`src/rtl/matrix_mac.sv`:
```
// rtl/matrix_mac.sv - dot-product engine, one multiply-accumulate per cycle
//
// Computes sum(A[j]*B[j]) for j = 0..row-1 over two packed vectors of
// 32-bit elements. It captures the operands when a start is accepted and
// runs one MAC per clock. The full-precision result is returned with a
// busy/done handshake.
//
// Parameters:
//   row     elements per operand vector (>= 2)
//   SIGNED  1 = two's-complement operands, 0 = unsigned
//
// Ports:
//   clk         rising-edge clock
//   reset       asynchronous active-low reset
//   MAC_opcode  start request (accepted in IDLE when Busy_A is low)
//   Busy_A      matrix A load in progress; blocks a start
//   Data_A      A vector, element j at bits [(j+1)*32-1 -: 32]
//   Data_B      B vector, same packing
//   Result      registered dot product, RW = 64+$clog2(row) bits
//   Busy_MAC    high while a computation is in progress
//   Done_MAC    one-cycle pulse when Result is updated
module matrix_mac #(
    parameter int row    = 4,
    parameter bit SIGNED = 1'b1,
    localparam int RW    = 64 + $clog2(row)
) (
    input  logic                clk,
    input  logic                reset,
    input  logic                MAC_opcode,
    input  logic                Busy_A,
    input  logic [row*32-1:0]   Data_A,
    input  logic [row*32-1:0]   Data_B,
    output logic [RW-1:0]       Result,
    output logic                Busy_MAC,
    output logic                Done_MAC
);

    localparam int IW = $clog2(row);
    localparam logic [IW-1:0] LAST_IDX = IW'(row - 1);

    typedef enum logic {
        IDLE = 1'b0,
        RUN  = 1'b1
    } state_t;

    state_t              state_q, state_d;
    logic [RW-1:0]       acc_q, acc_d;
    logic [IW-1:0]       idx_q, idx_d;
    logic [row*32-1:0]   a_q, a_d;
    logic [row*32-1:0]   b_q, b_d;
    logic [RW-1:0]       result_q, result_d;
    logic                busy_q, busy_d;
    logic                done_q, done_d;

    logic [31:0]         a_el, b_el;
    logic [63:0]         a_ext, b_ext;
    logic [63:0]         prod;
    logic [RW-1:0]       prod_ext;
    logic [RW-1:0]       acc_sum;

    // Current element pair and its full-precision product. Extending both
    // operands to 64 bits first means a plain 64-bit multiply gives the
    // exact signed or unsigned product, since either always fits in 64 bits.
    always_comb begin
        a_el = a_q[{idx_q, 5'd0} +: 32];
        b_el = b_q[{idx_q, 5'd0} +: 32];
        if (SIGNED) begin
            a_ext = {{32{a_el[31]}}, a_el};
            b_ext = {{32{b_el[31]}}, b_el};
        end else begin
            a_ext = {32'd0, a_el};
            b_ext = {32'd0, b_el};
        end
        prod = a_ext * b_ext;
        if (SIGNED) begin
            prod_ext = {{(RW-64){prod[63]}}, prod};
        end else begin
            prod_ext = {{(RW-64){1'b0}}, prod};
        end
        acc_sum = acc_q + prod_ext;
    end

    always_comb begin
        state_d  = state_q;
        acc_d    = acc_q;
        idx_d    = idx_q;
        a_d      = a_q;
        b_d      = b_q;
        result_d = result_q;
        busy_d   = busy_q;
        done_d   = 1'b0;

        unique case (state_q)
            IDLE: begin
                // A request seen while A is still loading is dropped, not queued.
                if (MAC_opcode && !Busy_A) begin
                    a_d     = Data_A;
                    b_d     = Data_B;
                    acc_d   = '0;
                    idx_d   = '0;
                    busy_d  = 1'b1;
                    state_d = RUN;
                end
            end
            RUN: begin
                acc_d = acc_sum;
                idx_d = idx_q + 1'b1;
                if (idx_q == LAST_IDX) begin
                    result_d = acc_sum;
                    done_d   = 1'b1;
                    busy_d   = 1'b0;
                    idx_d    = '0;
                    state_d  = IDLE;
                end
            end
            default: state_d = IDLE;
        endcase
    end

    always_ff @(posedge clk or negedge reset) begin
        if (!reset) begin
            state_q  <= IDLE;
            acc_q    <= '0;
            idx_q    <= '0;
            a_q      <= '0;
            b_q      <= '0;
            result_q <= '0;
            busy_q   <= 1'b0;
            done_q   <= 1'b0;
        end else begin
            state_q  <= state_d;
            acc_q    <= acc_d;
            idx_q    <= idx_d;
            a_q      <= a_d;
            b_q      <= b_d;
            result_q <= result_d;
            busy_q   <= busy_d;
            done_q   <= done_d;
        end
    end

    assign Result   = result_q;
    assign Busy_MAC = busy_q;
    assign Done_MAC = done_q;

endmodule

```
`config.mk`:
```
export PLATFORM = asap7
export DESIGN_NAME = matrix_mac
export DESIGN_NICKNAME = d
export VERILOG_FILES = /design/src/rtl/matrix_mac.sv
export SDC_FILE = /design/constraint.sdc
export NUM_CORES = 2
export LEC_CHECK = 0
export ABC_AREA = 1
export BUFFER_PORTS_ARGS = -buffer_cell BUFx4_ASAP7_75t_R
export CAP_MARGIN = 10
export CORE_MARGIN = 0.5
export CORE_UTILIZATION = 30
export CORNER = BC
export DETAILED_ROUTE_END_ITERATION = 10
export GPL_ROUTABILITY_DRIVEN = 0
export GPL_TIMING_DRIVEN = 1
export PLACE_DENSITY_LB_ADDON = 0.15
export REMOVE_ABC_BUFFERS = 1
export SYNTH_ARGS = -nofsm -noshare
export SYNTH_HDL_FRONTEND = slang
export SYNTH_SLANG_ARGS = --single-unit
```
`constraint.sdc`:
```
# times in ps, capacitances in fF
create_clock -name clk -period 1363 [get_ports clk]
set_input_delay 136.3 -clock clk [delete_from_list [all_inputs] [get_ports clk]]
set_output_delay 136.3 -clock clk [all_outputs]
set_load 5 [all_outputs]
```
# == After elaboration in Yosys (flattened, before gate mapping) ==
# Cells that the tools add are included.
# word_totals
in_bits,260
regBits,393
wordCells,35
out_inout_bits,68
# op_classes
shifts,2
bitwise_logic,1
n_addsub,2
n_eq_ne,3
n_mux,13
n_reduce_logical,5
n_mul,1
# ops
operator,n
$shiftx A128 B8 Y32,2
$pmux W66 S2,1
$add A66 B66 Y66,1
$mux W66,1
$mul A32 B32 Y64,1
$mux W1,6
$reduce_and A2 Y1,3
$mux W2,2
$pmux W1 S2,2
$pmux W2 S2,1
$add A2 B1 Y2 const B,1
$eq A2 B2 Y1 const B,1
$ne A2 B1 Y1 const B,1
$ne A2 B2 Y1 const B,1
$logic_and A1 B1 Y1,1
$logic_not A1 Y1,1
$not A1 Y1,1

# == Depth between registers and ports, before layout ==
# logic_depth
word_depth,4
mapped_depth,57
ltp_nobuf,50

# == Worst setup path after synthesis ==
# No wires, ideal clock.
# synth_timing
path_kind,register to register
from,reg idx_q[0]
to,reg acc_q[64]
arrival_time_ps,1103.1
synth_period_minus_slack_ps,1118.6
setup_time_ps,15.5
t_required_ps,1347.5
path_stages_with_launch,49
setup_slack_ps,244.4
path_buffers,6
path_cell_list,DFFASRHQNx1 BUFx12f BUFx12f AO21x1 AO21x1 NAND2x1 BUFx2 BUFx2 BUFx2 BUFx2 AND2x2 INVx1 XOR2x2 FAx1 INVx1 NOR2x1 NAND2x1 AO21x1 [... 13 more ...] OA21x2 INVx1 AOI21x1 OAI21x1 AO21x1 INVx1 OAI21x1 AOI21x1 NOR2x1 INVx1 NOR2x1 NAND2x1 NOR2x1 NAND2x1 OAI21x1 OAI21x1 NAND2x1 OAI21x1
# synth_via
elab_chain_len,4
elab_cells_between_ends,5
classes_between,1 x add/sub; 1 x mul; 2 x shift; 1 x mux
# synth_lines
element,line_no,text
"start, declared",48,"logic [IW-1:0] idx_q, idx_d;"
"start signal, assigned",133,idx_q <= idx_d;
"$shiftx A128 B8 Y32, on equally long branches","65, 66",
$mul A32 B32 Y64 (*),74,prod = a_ext * b_ext;
$add A66 B66 Y66 (*),80,acc_sum = acc_q + prod_ext;
$pmux W66 S2 (*),93,unique case (state_q)
"end signal, assigned",123,acc_q <= '0;
"end signal, assigned",132,acc_q <= acc_d;
"end, declared",47,"logic [RW-1:0] acc_q, acc_d;"
# Every way passes the cells marked *; elsewhere a longest branch is shown, timed or not.
# A chain may end at the register's enable or synchronous reset.

# == Worst setup path in the final report ==
# layout_timing
from,reg idx_q[1]
to,"reg result_q[64], in the netlist Result[64]"
# layout_via
elab_chain_len,3
elab_cells_between_ends,6
classes_between,1 x add/sub; 1 x mul; 1 x eq/ne; 2 x shift; 1 x reduce/logical
# layout_lines
element,line_no,text
"$shiftx A128 B8 Y32, on equally long branches","65, 66",
$mul A32 B32 Y64,74,
$add A66 B66 Y66,80,
"end signal, assigned",136,result_q <= result_d;
"end, declared",51,"logic [RW-1:0] result_q, result_d;"
# Parallel ways exist; a longest one is shown, timed or not.

==> impl_metrics.tcl <==
set metrics [dict create \
    worst_ep_required_time_ps 1419 \
    cts_max_path_buffers 3 \
    fmaxAchievable_mhz 811 \
    portBuffers 327 \
    grtUsageTotal 0.0900 \
    cts_inserted_buffers 25 \
    synth_area_per_cell_sq_um 0.112 \
    hold_buffers 0 \
    synth_seq_area_share 0.168 \
    synth_top_area_share 0.237 \
    cts.sinks 393 \
    r2r_slack_ps 129 \
    ys_types 43 \
    drive_gt1_frac 0.211 \
    fin_skew_ps 10.4 \
    min_period_ps 1234 \
    status "finished, final reports clean" \
    grt_pass1_wl_um 34700 \
    coreArea_sq_um 2950 \
    async_flop_share 1.00 \
    wl_um 22700 \
    synth_common_cells "2218 x INVx1, 1031 x FAx1, 830 x AND2x2, 735 x NOR2x1, 608 x NAND2x1" \
    antennaDiodeCount 0 \
    vias 60700 \
    cts_setup_buffers 0 \
    wl_per_cell_um 2.50 \
    cts_resized 0 \
    finalSetupViolCount 0 \
    cts_root_buffer "BUFx16f" \
    r2r_end "Result[64]$_DFFE_PN0P_" \
    synth_most_common_cell "INVx1" \
    ys_warn_count 1 \
    drc 0 \
    cts-htree-levels 1 \
    synthCells 7946 \
    slew_headroom 0.226 \
    endpoint "Result[64]$_DFFE_PN0P_" \
    gr-total-overflow 0 \
    first_pass_iters 4 \
    rr_startpoint "idx_q[1]$_DFFE_PN0P_" \
    post-route-util 0.324 \
    rsz0062_at_grt "no" \
    critPathLaunch "idx_q[1]$_DFFE_PN0P_" \
    critPathMaxFanout 34 \
    first_iter_violations 1403 \
    worst_setup_path_end_kind "flip-flop" \
    yosys-top-cells-area "FAx1 24%, DFFASRHQNx1 17%, INVx1 11%" \
    start_util 0.301 \
    hold_path.class "reg2reg" \
    slew_viol_final 0 \
    yosys.area.top_type "FAx1" \
    worstPathArrival_ps 1289 \
    nets 9748 \
    grt_pass1_vias 58400 \
    die_x_um 55.4 \
    ant_nets 0 \
    crit_type "reg2reg" \
    dp_hpwl_um 19200 \
    hold_viol 0 \
    startpoint_type "flip-flop" \
    ys_ff_latch 393 \
    cap_violations 0 \
    worstHoldStart "acc_q[10]$_DFFE_PN0P_" \
    routed_via_density 6.69 \
    io_pins 328 \
    fin_setup_tns_ps 0 \
    fin_crit_sh 0.905 \
    dp_slack_ps 132 \
    ys.flop_type "DFFASRHQNx1" \
    die-height_um 55.4 \
    grt_start_max_net_pins 100 \
    synthesis.area_sq_um 887 \
    cpPeakStageDelay_ps 125 \
    rows 201 \
    dieArea_sq_um 3070 \
    synthToLayoutAreaGrowth_pct 7.54 \
    holdWs_ps 39.9 \
    cts.reportedPaths.clkPinSlew_ps 17 \
    worst_slack_ps 129 \
    critPathSlowestCell "FAx1" \
    reg2reg_depth 36 \
    tightest_slew_ps 248 \
    cpMostUsedCell "FAx1" \
    cts_tree "built" \
    insertion_delay_ps 80 \
]
## stage by stage
stage,instances,instance area [sq um]
floorplan,7985,878
global route,9081,954
CTS,9081,954
global placement,9035,940
finish,9081,954
detailed placement,9035,940
## cell families (layout without fill, tap and decap cells)
logic type / count (synthesis) / in the layout / synth area share
AOI/OAI and AO/OA: 1209 / 1209 / 0.144
xor gates and xnor gates: 371 / 371 / 0.0672
adders and majority gates: 1041 / 1041 / 0.239
buffers and inverters: 2585 / 2723 / 0.140
DFF: 393 / 393 / 0.168
other: 1 / 393 / 0.0000493
and+or+nand+nor: 2346 / 2346 / 0.242
## state kept, by name, indices dropped and copies added, names as in the netlist
name	flops
Result	66
Done_MAC	1
idx_q	2
Busy_MAC	1
acc_q	66
a_q	128
state_q	1
b_q	128
## per-layer routing
| metal | global-route usage | routed length [um] | vias up |
|---|---|---|---|
| M3 | 0.178 | 10900 | 2744 |
| M7 | 0 | 0 | - |
| M1 | - | - | 21400 |
| M6 | 0 | 0 | 0 |
| M4 | 0.0193 | 1760 | 271 |
| M2 | 0.233 | 9730 | 36300 |
| M5 | 0.00926 | 357 | 0 |
## layout by cell type, fill, tap and decap left out, types with 37 or more instances in the layout
cell / count
BUFx4: 326
TIEHIx1: 393
OAI21x1: 215
BUFx3: 108
AOI21x1: 259
XOR2x2: 310
AND2x2: 830
AND3x1: 37
XNOR2x2: 54
FAx1: 1031
OAI22x1: 52
AO221x1: 48
NOR3x1: 42
DFFASRHQNx1: 393
NAND3x1: 51
NOR2x1: 735
INVx1: 2216
NAND2x1: 608
AO21x1: 567
## how the worst min path moves through the flow
stage	slack [ps]	end	cells after the start
after floorplan	38	acc_q[10]$_DFFE_PN0P_	1
after global placement	39	acc_q[39]$_DFFE_PN0P_	1
after detailed placement	39	acc_q[10]$_DFFE_PN0P_	1
after CTS	40	acc_q[10]$_DFFE_PN0P_	1
after global routing	41	acc_q[10]$_DFFE_PN0P_	1
final	40	acc_q[10]$_DFFE_PN0P_	1
## critical path, delay by kind of cell (launching register included)
family	cells	cell delay (ps)
xor+xnor	1	30
fa+ha+maj	7	452
compound gates	8	130
buf+inv	6	189
simple gates	14	283
flops	1	72
## area by class of cell
cell class              instances  area, sq um
clock buffers                  30         11.4
flip-flops and latches        393          149
well taps                     605         17.6
clock inverters                16         2.81
fillers                     14900         1990
multi-input cells            4967          614
inverters                    2232         97.9
repair buffers                445         44.4
tie cells                     393         17.2
Power is not shown: default switching activity piles up to over one toggle a cycle in this logic, so the estimate is an artifact.
